$ cat src/rtl/cic_decimator.sv
// N-stage CIC decimator with power-of-two decimation, rounded/saturated output scaling
// and a registered pass-through bypass.
module cic_decimator #(
  parameter int DATA_WIDTH   = 16,
  parameter int DATA_FRAC    = 15,
  parameter int NUM_STAGES   = 3,
  parameter int MAX_DEC_LOG2 = 5,
  localparam int DEC_W       = $clog2(MAX_DEC_LOG2 + 1)
) (
  input  logic                         clk,
  input  logic                         rst_n,
  input  logic                         valid_in,
  input  logic                         bypass,
  input  logic [DEC_W-1:0]             dec_log2,
  input  logic signed [DATA_WIDTH-1:0] cic_in,
  output logic signed [DATA_WIDTH-1:0] cic_out,
  output logic                         overflow,
  output logic                         underflow,
  output logic                         valid_out
);

  localparam int ACC_WIDTH = DATA_WIDTH + NUM_STAGES * MAX_DEC_LOG2;
  localparam int CNT_W     = (MAX_DEC_LOG2 > 0) ? MAX_DEC_LOG2 : 1;
  localparam logic signed [ACC_WIDTH:0] SAT_MAX = (ACC_WIDTH + 1)'((2 ** (DATA_WIDTH - 1)) - 1);
  localparam logic signed [ACC_WIDTH:0] SAT_MIN = -SAT_MAX - (ACC_WIDTH + 1)'(1);

  logic [DEC_W-1:0]            dec_clamp;
  logic [DEC_W-1:0]            dec_reg;
  logic                        dec_chg;
  logic [CNT_W-1:0]            cnt;
  logic [CNT_W:0]              d_full;
  logic                        strobe;
  logic signed [ACC_WIDTH-1:0] integ     [NUM_STAGES];
  logic signed [ACC_WIDTH-1:0] integ_nxt [NUM_STAGES];
  logic signed [ACC_WIDTH-1:0] dly       [NUM_STAGES];
  logic signed [ACC_WIDTH-1:0] comb      [NUM_STAGES+1];
  logic signed [ACC_WIDTH:0]   c_ext;
  logic signed [ACC_WIDTH:0]   round_add;
  logic signed [ACC_WIDTH:0]   scaled;
  logic                        sat_hi;
  logic                        sat_lo;
  logic [DATA_WIDTH-1:0]       sat_val;
  int                          shift;

  assign dec_clamp = (dec_log2 > DEC_W'(MAX_DEC_LOG2)) ? DEC_W'(MAX_DEC_LOG2) : dec_log2;
  assign dec_chg   = (dec_clamp != dec_reg);
  assign d_full    = (CNT_W + 1)'(1) << dec_reg;
  assign strobe    = ({1'b0, cnt} == (d_full - (CNT_W + 1)'(1)));

  always_comb begin
    integ_nxt[0] = integ[0] + {{(ACC_WIDTH - DATA_WIDTH){cic_in[DATA_WIDTH-1]}}, cic_in};
    for (int k = 1; k < NUM_STAGES; k++) begin
      integ_nxt[k] = integ[k] + integ_nxt[k-1];
    end
    comb[0] = integ_nxt[NUM_STAGES-1];
    for (int k = 1; k <= NUM_STAGES; k++) begin
      comb[k] = comb[k-1] - dly[k-1];
    end
  end

  // Gain of the filter is D^N = 2^(N*dec_log2), removed with round-half-up before saturating.
  always_comb begin
    shift     = NUM_STAGES * int'(dec_reg);
    c_ext     = {comb[NUM_STAGES][ACC_WIDTH-1], comb[NUM_STAGES]};
    round_add = (shift > 0) ? ((ACC_WIDTH + 1)'(1) << (shift - 1)) : '0;
    scaled    = (c_ext + round_add) >>> shift;
    sat_hi    = (scaled > SAT_MAX);
    sat_lo    = (scaled < SAT_MIN);
    sat_val   = sat_hi ? {1'b0, {(DATA_WIDTH - 1){1'b1}}} :
                sat_lo ? {1'b1, {(DATA_WIDTH - 1){1'b0}}} : scaled[DATA_WIDTH-1:0];
  end

  always_ff @(posedge clk or negedge rst_n) begin
    if (!rst_n) begin
      dec_reg   <= '0;
      cnt       <= '0;
      cic_out   <= '0;
      valid_out <= 1'b0;
      overflow  <= 1'b0;
      underflow <= 1'b0;
      for (int k = 0; k < NUM_STAGES; k++) begin
        integ[k] <= '0;
        dly[k]   <= '0;
      end
    end else begin
      valid_out <= 1'b0;
      overflow  <= 1'b0;
      underflow <= 1'b0;
      dec_reg   <= dec_clamp;
      if (bypass || dec_chg) begin
        // Filter history is discarded whenever the decimation ratio or mode changes.
        cnt <= '0;
        for (int k = 0; k < NUM_STAGES; k++) begin
          integ[k] <= '0;
          dly[k]   <= '0;
        end
        if (bypass) begin
          valid_out <= valid_in;
          if (valid_in) cic_out <= cic_in;
        end
      end else if (valid_in) begin
        for (int k = 0; k < NUM_STAGES; k++) begin
          integ[k] <= integ_nxt[k];
        end
        if (strobe) begin
          cnt <= '0;
          for (int k = 0; k < NUM_STAGES; k++) begin
            dly[k] <= comb[k];
          end
          cic_out   <= sat_val;
          valid_out <= 1'b1;
          overflow  <= sat_hi;
          underflow <= sat_lo;
        end else begin
          cnt <= cnt + CNT_W'(1);
        end
      end
    end
  end

endmodule
$ cat config.mk
export PLATFORM = ihp-sg13g2
export DESIGN_NAME = cic_decimator
export DESIGN_NICKNAME = d
export VERILOG_FILES = /design/src/rtl/cic_decimator.sv
export SDC_FILE = /design/constraint.sdc
export NUM_CORES = 1
export LEC_CHECK = 0
export BUFFER_PORTS_ARGS = -buffer_cell sg13g2_buf_2
export CORE_ASPECT_RATIO = 1.2
export CORE_UTILIZATION = 40
export CTS_BUF_LIST = sg13g2_buf_8
export CTS_CLUSTER_DIAMETER = 80
export DETAILED_ROUTE_END_ITERATION = 10
export PLACE_DENSITY = 0.63
export SLEW_MARGIN = 20
export SYNTH_ARGS = -nofsm -noshare
export SYNTH_HDL_FRONTEND = slang
export SYNTH_SLANG_ARGS = --single-unit
$ cat constraint.sdc
create_clock -name clk -period 11 [get_ports clk]
set_clock_uncertainty 0.1 [all_clocks]
set_input_delay 1.65 -clock clk [delete_from_list [all_inputs] [get_ports clk]]
set_output_delay 1.65 -clock clk [all_outputs]
set_load 0.005 [all_outputs]
==> run metrics, run 1 <==
outcome completed; Die Y 422 µm; first-pass GRT wire length 160000 µm; GRT Util Overall 0.0845; Metal2 Wirelength approximately 52000 µm; Worst-Margin Slew roughly 0.49 ns; Final min period 10.15 ns; max-fanout violation count 0; I/O pins 42; Post-CTS Hold Fix Bufs 0; core box area ~0.12 mm²; endpoint of the worst hold path dly[52]$_DFFE_PN0P_; Die Width around 360 µm; total global routing overflow 0; well tap count 0; DIE AREA 0.151 mm²; hold crit path type register to register; port buffer count 41; Placer Congestion roughly 0.47; Ant. Diodes 0; Worst slew margin 0.806; Synth Cell Area 0.0500 mm²; fin crit share 0.923; Worst Path Required ~11 ns; crit path max-delay cell type nor4_1; Avg Cell Area, Syn roughly 12 µm²; Setup TNS 0 ns; Clock Path Buffers 3; fin cells 3997; WHS Path Cells 2; crit path DAT a little over 10 ns; wire per inst 25.0 µm; maximum VDD drop ~3.5 mV; DR vias/cell around 6.8; cells after synthesis roughly 4200; Metal3 Wirelength 43300 µm; CTS tree done; Largest regs dly x93, integ x93, cic_out x16; vias in the first global route between 20000 and 30000; Main synth FF type dfrbpq_1; Synthesis Warnings 1; RSZ-0062 raised after global routing false; Detailed Route Iter0 Violations 1751; Starting Density 0.402; maxcap violations 0; H-tree depth 3; share of post-route cells with drive strength above 1 0.0393; area growth from synthesis to layout -4.01%; Final Max Tran Viols 0; WL Metal4 approximately 4300 µm; row cnt around 100; final antenna-violating net count 0; largest net degree at the start of global routing 9; Worst setup EP type register; #FFs+latches synth approximately 210; CP Max Fanout 8; setup slack, reg-to-reg between 1.5 and 2 ns; DR vias between 20000 and 30000; post-synth cell types 39; root buffer cell buf_8; Fmax between 90 and 100 MHz; Final Hold Fails 0; RR Startpoint integ[66]$_DFFE_PN0P_; Seq/Total Area, Yosys 0.209; drt pass-1 iters 5; antenna violations before repair 0; endpoints failing setup 0; leakage 4900 nW; post-synthesis net count between 4000 and 5000; HPWL after DPL about 80000 µm; Worst path max stage delay between 0.3 and 0.4 ns; Register-to-Register Path Depth 48; Placed Cells about 3900; Worst Setup Start Kind input port; DRT Wirelength about 100000 µm; Worst Hold Launch dly[52]$_DFFE_PN0P_; # nets final between 4000 and 5000; Setup CP Type input port to register; Min Hold Slack 0.198 ns; clock slew at reported path FFs roughly 0.030 ns; total CTS buffers 40; Remaining DRCs 0; Clock Latency Late Sink roughly 0.31 ns; Sink Count between 200 and 250; Cell Pwr Density approximately 50 mW/mm²; r2r endpoint cic_out[4]$_DFFE_PN0P_
## cells in the final DEF (no fill, tap or decap), types with 82 or more instances in the layout
cell / n
nor2_1: 517
nand2_1: 367
a21oi_1: 353
o21ai_1: 305
buf_1: 287
xnor2_1: 257
dfrbpq_1: 213
nand3_1: 174
nor3_1: 142
inv_1: 137
a221oi_1: 113
xor2_1: 110
and2_1: 98
a21o_1: 97
a22oi_1: 87
nand2b_1: 82
## power breakdown
part	total, mW	internal, mW	switching, mW
Clock	0.541	0.294	0.242
Combinational	0.793	0.297	0.496
Sequential	1.08	1.07	0.0111
Total	2.41	1.66	0.749
## area by class of cell
class                      instances  area, µm²
sequential                       213      10400
clock inverter                     9       81.6
inverter                         136        740
multi-input combinational       3253      33100
clock buffer                      43       1010
fill                            8206      76200
timing repair buffer             343       2610
## stage by stage
step	cell area [µm²]	util	setup slack, ns	total power, mW
after floorplan	50000	-	2.14	1.76
after global placement	46500	0.375	0.364	1.86
after detailed placement	46500	0.375	0.276	1.86
after CTS	47600	0.383	0.620	2.40
after global routing	48000	0.386	0.00308	2.54
final	48000	0.386	0.847	2.41
## synthesized netlist by cell type, drive strengths merged, types with 110 or more instances
library cell	instances	share of area
xnor2	257	0.075
a221oi	113	0.033
inv	136	0.015
nand3	174	0.032
nor3	151	0.029
buf	616	0.11
a21oi	366	0.068
dfrbpq	213	0.21
nor2	524	0.077
nand2	374	0.055
o21ai	305	0.055
xor2	110	0.032
## routing by layer
metal | GRT usage | up-vias | share of wire
Metal5 | 0 | - | 0.00022
Metal4 | 0.00228 | 8 | 0.043
Metal3 | 0.132 | 635 | 0.43
Metal2 | 0.211 | 12569 | 0.52
Metal1 | - | 13963 | -
## worst max-delay path, delay by kind of cell
kind            cells  cell delay [ns]
compound gates     18             3.40
xor+xnor            5             1.17
buf+inv             7             1.08
simple gates       18             2.92
## worst max path at each step
stage	cells past startpoint	startpoint	slack, ns	end
3_5_place_dp	49	cic_in[1]	0.28	cic_out[2]$_DFFE_PN0P_
6_report	48	cic_in[1]	0.85	cic_out[4]$_DFFE_PN0P_
3_3_place_gp	46	cic_in[1]	0.36	cic_out[0]$_DFFE_PN0P_
2_1_floorplan	63	cic_in[1]	2.14	cic_out[6]$_DFFE_PN0P_
5_1_grt	50	cic_in[1]	0.003	cic_out[5]$_DFFE_PN0P_
4_1_cts	47	cic_in[1]	0.62	cic_out[0]$_DFFE_PN0P_
## cells by family after synthesis
family / Yosys count / synth area share
flip-flops: 213 / 0.209
AND/OR/NAND/NOR: 1837 / 0.324
AO/OA/AOI/OAI: 969 / 0.200
buffers and inverters: 752 / 0.129
multiplexers: 80 / 0.0310
XOR/XNOR: 367 / 0.107
## repair_timing
| item | 4_1_cts | 5_1_grt |
|---|---|---|
| setup endpoints to repair | 0 | 16 |
| gates resized for setup | 0 | 2 |
| setup buffers | 0 | 42 |
No activity file was read; power rests on OpenSTA's default activity.
==> run 2: changes to the inputs <==
--- a/config.mk
+++ b/config.mk
@@ -7,11 +7,11 @@
 export LEC_CHECK = 0
 export BUFFER_PORTS_ARGS = -buffer_cell sg13g2_buf_2
 export CORE_ASPECT_RATIO = 1.2
-export CORE_UTILIZATION = 40
+export CORE_UTILIZATION = 60
 export CTS_BUF_LIST = sg13g2_buf_8
 export CTS_CLUSTER_DIAMETER = 80
 export DETAILED_ROUTE_END_ITERATION = 10
-export PLACE_DENSITY = 0.63
+export PLACE_DENSITY = 0.85
 export SLEW_MARGIN = 20
 export SYNTH_ARGS = -nofsm -noshare
 export SYNTH_HDL_FRONTEND = slang
==> run 2 against run 1 <==
Combinational power decreased by 2%. Wire length decreased by 6.5%. Worst hold slack improved by 0.00069 ns. Total power decreased by 1.8%. Global-route usage increased by 2.9 points. Sequential power about the same. Final area decreased by 0.34%. Die area decreased by 31%. Clock-buffer cell count decreased by 2. Critical endpoint unchanged.
==> run metrics, run 2 (synthesis gave the netlist of run 1 again) <==
Worst setup EP type register; commonest non-fill, non-tap cell in the layout nor2_1; antenna violations before repair 0 (unchanged); Clock Path Buffers 3 (unchanged); setup ws final 0.688 ns (-0.159 ns); Cell Pwr Density 49.6 mW/mm² (-1.5%); crit path max-delay cell type xor2_1; endpoints failing setup 0 (unchanged); Die Width 298 µm (-17%); Placer Congestion 0.598 (+27%); wire per inst 23.5 µm (-6.0%); crit path DAT 10.37 ns (+0.14 ns); most frequent cells in the layout nor2_1, nand2_1, a21oi_1, o21ai_1, buf_1; Worst slew margin 0.821 (+0.0150); outcome completed; final antenna-violating net count 0 (unchanged); first-pass GRT wire length 151000 µm (-5.2%); Die Y 351 µm (-17%); DR vias/cell 6.94 (+2.0%); clock slew at reported path FFs 0.03 ns (about the same); Finished Cell Area 0.0478 mm² (-0.34%); Post-CTS Hold Fix Bufs 0 (unchanged); WL Metal4 7360 µm (+70%); area of the multi-input gates 0.0331 mm² (about the same); area growth from synthesis to layout -4.33%; Clock Latency Late Sink 0.30 ns (about the same); Setup CP Type input port to register; maxcap violations 0 (unchanged); Starting Density 0.606 (+0.203); Final min period 10.31 ns (+0.159 ns); post-place setup slack 0.195 ns (-0.0803 ns); share of post-route cells with drive strength above 1 0.0377 (-0.00158); root buffer cell buf_8; Metal2 Wirelength 47600 µm (-8.9%); DRT Wirelength 93400 µm (-6.5%); GRT Util Overall 0.113 (+0.0289); leakage 2360 nW (-52%); Worst Setup Start Kind input port; row cnt 83 (-19%); DIE AREA 0.105 mm² (-31%); CTS tree done; total global routing overflow 0 (unchanged); # fillers 4723 (-42%); Worst Path Required 11.06 ns (-0.02 ns); Worst path max stage delay 0.39 ns (+0.06 ns); well tap count 0 (unchanged); Metal3 Wirelength 38400 µm (-11%); Final Max Tran Viols 0 (unchanged); I/O pins 42 (unchanged); area post-placement 0.0465 mm² (about the same); Worst-Margin Slew 0.448 ns (-0.0377 ns); hold crit path type register to register; Detailed Route Iter0 Violations 2024 (+16%); H-tree depth 3 (unchanged); fin crit share 0.937 (+0.0145); maximum VDD drop 1.60 mV (-55%); CP Max Fanout 8 (unchanged); Setup TNS 0 ns (unchanged); Sink Count 213 (unchanged); total CTS buffers 39 (-2.5%); CP most frequent cell o21ai_1; Remaining DRCs 0 (unchanged); DR vias 27603 (+1.6%); HPWL after DPL 74100 µm (-7.2%); post-route core utilization 0.579 (+0.193); # nets final 3995 (-0.37%); drt pass-1 iters 5 (unchanged); Final Hold Fails 0 (unchanged); vias in the first global route 25353 (-1.9%); Fmax 97.0 MHz (-1.5%); Register Area 0.0104 mm² (unchanged); port buffer count 41 (unchanged); core box area 0.0825 mm² (-34%); Ant. Diodes 0 (unchanged); largest net degree at the start of global routing 9 (unchanged); max-fanout violation count 0 (unchanged); RSZ-0062 raised after global routing false; Largest regs dly x93, integ x93, cic_out x16
## run 2: changes by cell type in the layout (fill, tap and decap cells not counted)
cell     change
buf_1       -11
nor4_1       -1
buf_8        -3
buf_4        +1
a21oi_1      +1
nor4_2       +1
inv_2        -1
inv_4        -3
a21oi_2      -1
inv_8        +2
buf_2        -3
## run 2: power breakdown
group          switching, mW  internal [mW]
sequential            0.0112           1.07
clock                  0.230          0.281
combinational          0.487          0.290
total                  0.728           1.64
## run 2: timing repair
action | CTS | global route
gates resized for setup | 0 | 2
endpoints found under the setup margin | 0 | 17
setup buffers | 0 | 30
hold endpoints to repair | 0 | 0
## run 2: metal layers
metal | vias to the layer above | global-route usage | share of wire
Metal1 | 13926 | - | -
Metal2 | 12469 | 0.294 | 0.51
Metal3 | 1177 | 0.165 | 0.41
Metal4 | 31 | 0.00788 | 0.079
Metal5 | - | 0 | 0.0015
## run 2: stage by stage
step | std cells | total power [mW] | hold slack, ns
finish | 3979 | 2.37 | 0.199
global route | 3979 | 2.49 | 0.217
CTS | 3949 | 2.36 | 0.199
detailed placement | 3901 | 1.85 | 0.190
global placement | 3901 | 1.83 | 0.187
floorplan | 4218 | 1.76 | 0.178
## run 2: critical path: cells and delay by family
family / cells / cell delay (ns)
buf+inv: 6 / 0.86
xor+xnor: 5 / 1.22
compound gates: 24 / 4.48
simple gates: 12 / 1.87
mux: 1 / 0.26
## run 2: layout make-up
cell class,instances,area share
Clock buffer,41,0.0202
Clock inverter,7,0.00163
Timing Repair Buffer,329,0.0521
Sequential cell,213,0.218
Inverter,136,0.0155
Multi-Input combinational cell,3253,0.692
## run 2: final timing paths
path / slack (ns) / start / end / cells after the start
worst max-delay path: 0.69 / cic_in[0] / cic_out[4]$_DFFE_PN0P_ / 48
worst min-delay path: 0.20 / dly[52]$_DFFE_PN0P_ / dly[52]$_DFFE_PN0P_ / 2
worst max register to register: 1.86 / integ[62]$_DFFE_PN0P_ / cic_out[4]$_DFFE_PN0P_ / 47
worst min register to register: 0.20 / dly[52]$_DFFE_PN0P_ / dly[52]$_DFFE_PN0P_ / 2
max in group asynchronous: 7.70 / rst_n / dly[63]$_DFFE_PN0P_ / 8
min in group asynchronous: 1.45 / rst_n / dly[91]$_DFFE_PN0P_ / 1
==> run 3: changes to the inputs <==
==> constraint.sdc (replaced) <==
create_clock -name clk -period 12.15 [get_ports clk]
set_clock_uncertainty 0.1 [all_clocks]
set_input_delay 1.8225 -clock clk [delete_from_list [all_inputs] [get_ports clk]]
set_output_delay 1.8225 -clock clk [all_outputs]
set_load 0.005 [all_outputs]
==> run 3 against run 2 <==
Combinational power down 9.8%. Register-to-register slack better by 0.31 ns. Non-clock buffer count down 39. Global-route usage about the same. Critical path depth down 3. Sequential share of layout area up 0.13 points. Clock-buffer cell count up 1. Cell count down 0.96%. Clock power down 8.8%. Die area unchanged. Final area down 0.60%. First-iteration DRC count up 1.8%. Critical path type unchanged. Critical endpoint is now cic_out[3]$_DFFE_PN0P_.
==> run metrics, run 3 (synthesis gave the netlist of run 1 again) <==
Sink Count 213 (unchanged); Starting Density 0.606 (unchanged); hold crit path type register to register; core box area 0.0825 mm² (unchanged); Clock Latency Late Sink 0.29 ns (about the same); share of post-route cells with drive strength above 1 0.0355 (-0.00217); Final Max Tran Viols 0 (unchanged); CP Max Fanout 8 (unchanged); clock slew at reported path FFs 0.03 ns (about the same); Clock Path Buffers 3 (unchanged); Worst slew margin 0.755 (-0.0664); first-pass GRT wire length 151000 µm (-0.43%); crit path DAT 11.39 ns (+1.02 ns); final antenna-violating net count 0 (unchanged); HPWL after DPL 74400 µm (+0.34%); port buffer count 41 (unchanged); Cell Pwr Density 45.2 mW/mm² (-8.9%); Die Y 351 µm (unchanged); maximum VDD drop 1.06 mV (-34%); Setup CP Type input port to register; Fmax 88.2 MHz; Metal3 Wirelength 38000 µm (-0.99%); Worst Path Required 12.21 ns (+1.15 ns); DIE AREA 0.105 mm² (unchanged); Worst path max stage delay 0.47 ns (+0.08 ns); drt pass-1 iters 5 (unchanged); largest net degree at the start of global routing 9 (unchanged); row cnt 83 (unchanged); Final Hold Fails 0 (unchanged); CP most frequent cell a221oi_1; WL Metal4 7290 µm (-1.0%); endpoints failing setup 0 (unchanged); Final min period 11.34 ns; DR vias 27297 (-1.1%); wire per inst 23.6 µm (+0.45%); RSZ-0062 raised after global routing false; well tap count 0 (unchanged); leakage 2350 nW (-0.27%); vias in the first global route 25149 (-0.80%); antenna violations before repair 0 (unchanged); Worst setup EP type register; fin crit share 0.933; Setup TNS 0 ns (unchanged); GRT Util Overall 0.113 (-0.000253); Remaining DRCs 0 (unchanged); outcome completed; most frequent cells in the layout nor2_1, nand2_1, a21oi_1, o21ai_1, xnor2_1; Worst Setup Start Kind input port; total global routing overflow 0 (unchanged); CTS tree done; root buffer cell buf_8; H-tree depth 3 (unchanged); total CTS buffers 39 (unchanged); maxcap violations 0 (unchanged); Metal2 Wirelength 47700 µm (+0.20%); Placer Congestion 0.595 (-0.50%); DR vias/cell 6.93 (-0.16%); Die Width 298 µm (unchanged); Min Hold Slack 0.204 ns (+0.00495 ns); commonest non-fill, non-tap cell in the layout nor2_1; crit path max-delay cell type a221oi_1; DRT Wirelength 93000 µm (-0.51%); Detailed Route Iter0 Violations 2060 (+1.8%); max-fanout violation count 0 (unchanged); Largest regs dly x93, integ x93, cic_out x16; Ant. Diodes 0 (unchanged); area growth from synthesis to layout -4.91%; Worst-Margin Slew 0.614 ns (+0.167 ns); I/O pins 42 (unchanged); # nets final 3956 (-0.98%)
## run 3: cell types whose count changed in the layout (fill, tap and decap cells not counted), sizes merged
| cell | delta |
|---|---|
| buf | -38 |
## run 3: path summary, 6_finish.rpt
path                            cells after the start  slack, ns                   from                     end
min in group asynchronous                           1       1.65                  rst_n     dly[50]$_DFFE_PN0P_
worst max-delay path                               45       0.81              cic_in[1]  cic_out[3]$_DFFE_PN0P_
worst min register to register                      2       0.20    dly[58]$_DFFE_PN0P_     dly[58]$_DFFE_PN0P_
max in group asynchronous                           7       8.77                  rst_n     dly[31]$_DFFE_PN0P_
worst min-delay path                                2       0.20    dly[58]$_DFFE_PN0P_     dly[58]$_DFFE_PN0P_
worst max register to register                     44       2.17  integ[63]$_DFFE_PN0P_  cic_out[3]$_DFFE_PN0P_
## run 3: layout make-up
| class | instances | area (µm²) |
|---|---|---|
| clock buffer | 42 | 991 |
| sequential | 213 | 10400 |
| fill | 4797 | 35000 |
| clock inverter | 7 | 76.2 |
| multi-input combinational | 3253 | 33100 |
| inverter | 136 | 740 |
| timing repair buffer | 290 | 2180 |
## run 3: metal layers
metal / global-route usage / part of all wire / vias to the layer above
Metal5: 0 / 0.00032 / -
Metal4: 0.00739 / 0.078 / 11
Metal3: 0.164 / 0.41 / 1078
Metal2: 0.296 / 0.51 / 12364
Metal1: - / - / 13844
## run 3: critical path, delay by kind of cell
kind,cells,cell delay (ns)
simple gates,19,3.34
buf+inv,4,0.67
xor+xnor,4,1.15
mux,1,0.27
compound gates,17,4.13
## run 3: repair_timing
| action | 4_1_cts | 5_1_grt |
|---|---|---|
| setup buffers | 0 | 0 |
| setup endpoints to repair | 0 | 7 |
| hold buffers | 0 | 0 |
| gates resized for setup | 0 | 2 |
## run 3: where the power goes
part	internal [mW]	switching (mW)	total, mW
clock	0.260	0.206	0.468
combinational	0.260	0.440	0.701
sequential	0.967	0.00999	0.977
## run 3: stage by stage
step	setup WS (ns)	power, mW	std cells	util	area, µm²
final	0.814	2.15	3941	0.576	47500
after global routing	0.0697	2.25	3941	0.576	47500
after CTS	0.993	2.14	3941	0.576	47500
after detailed placement	0.708	1.67	3892	0.563	46400
after global placement	1.03	1.66	3892	0.563	46400
after floorplan	3.12	1.59	4218	-	50000
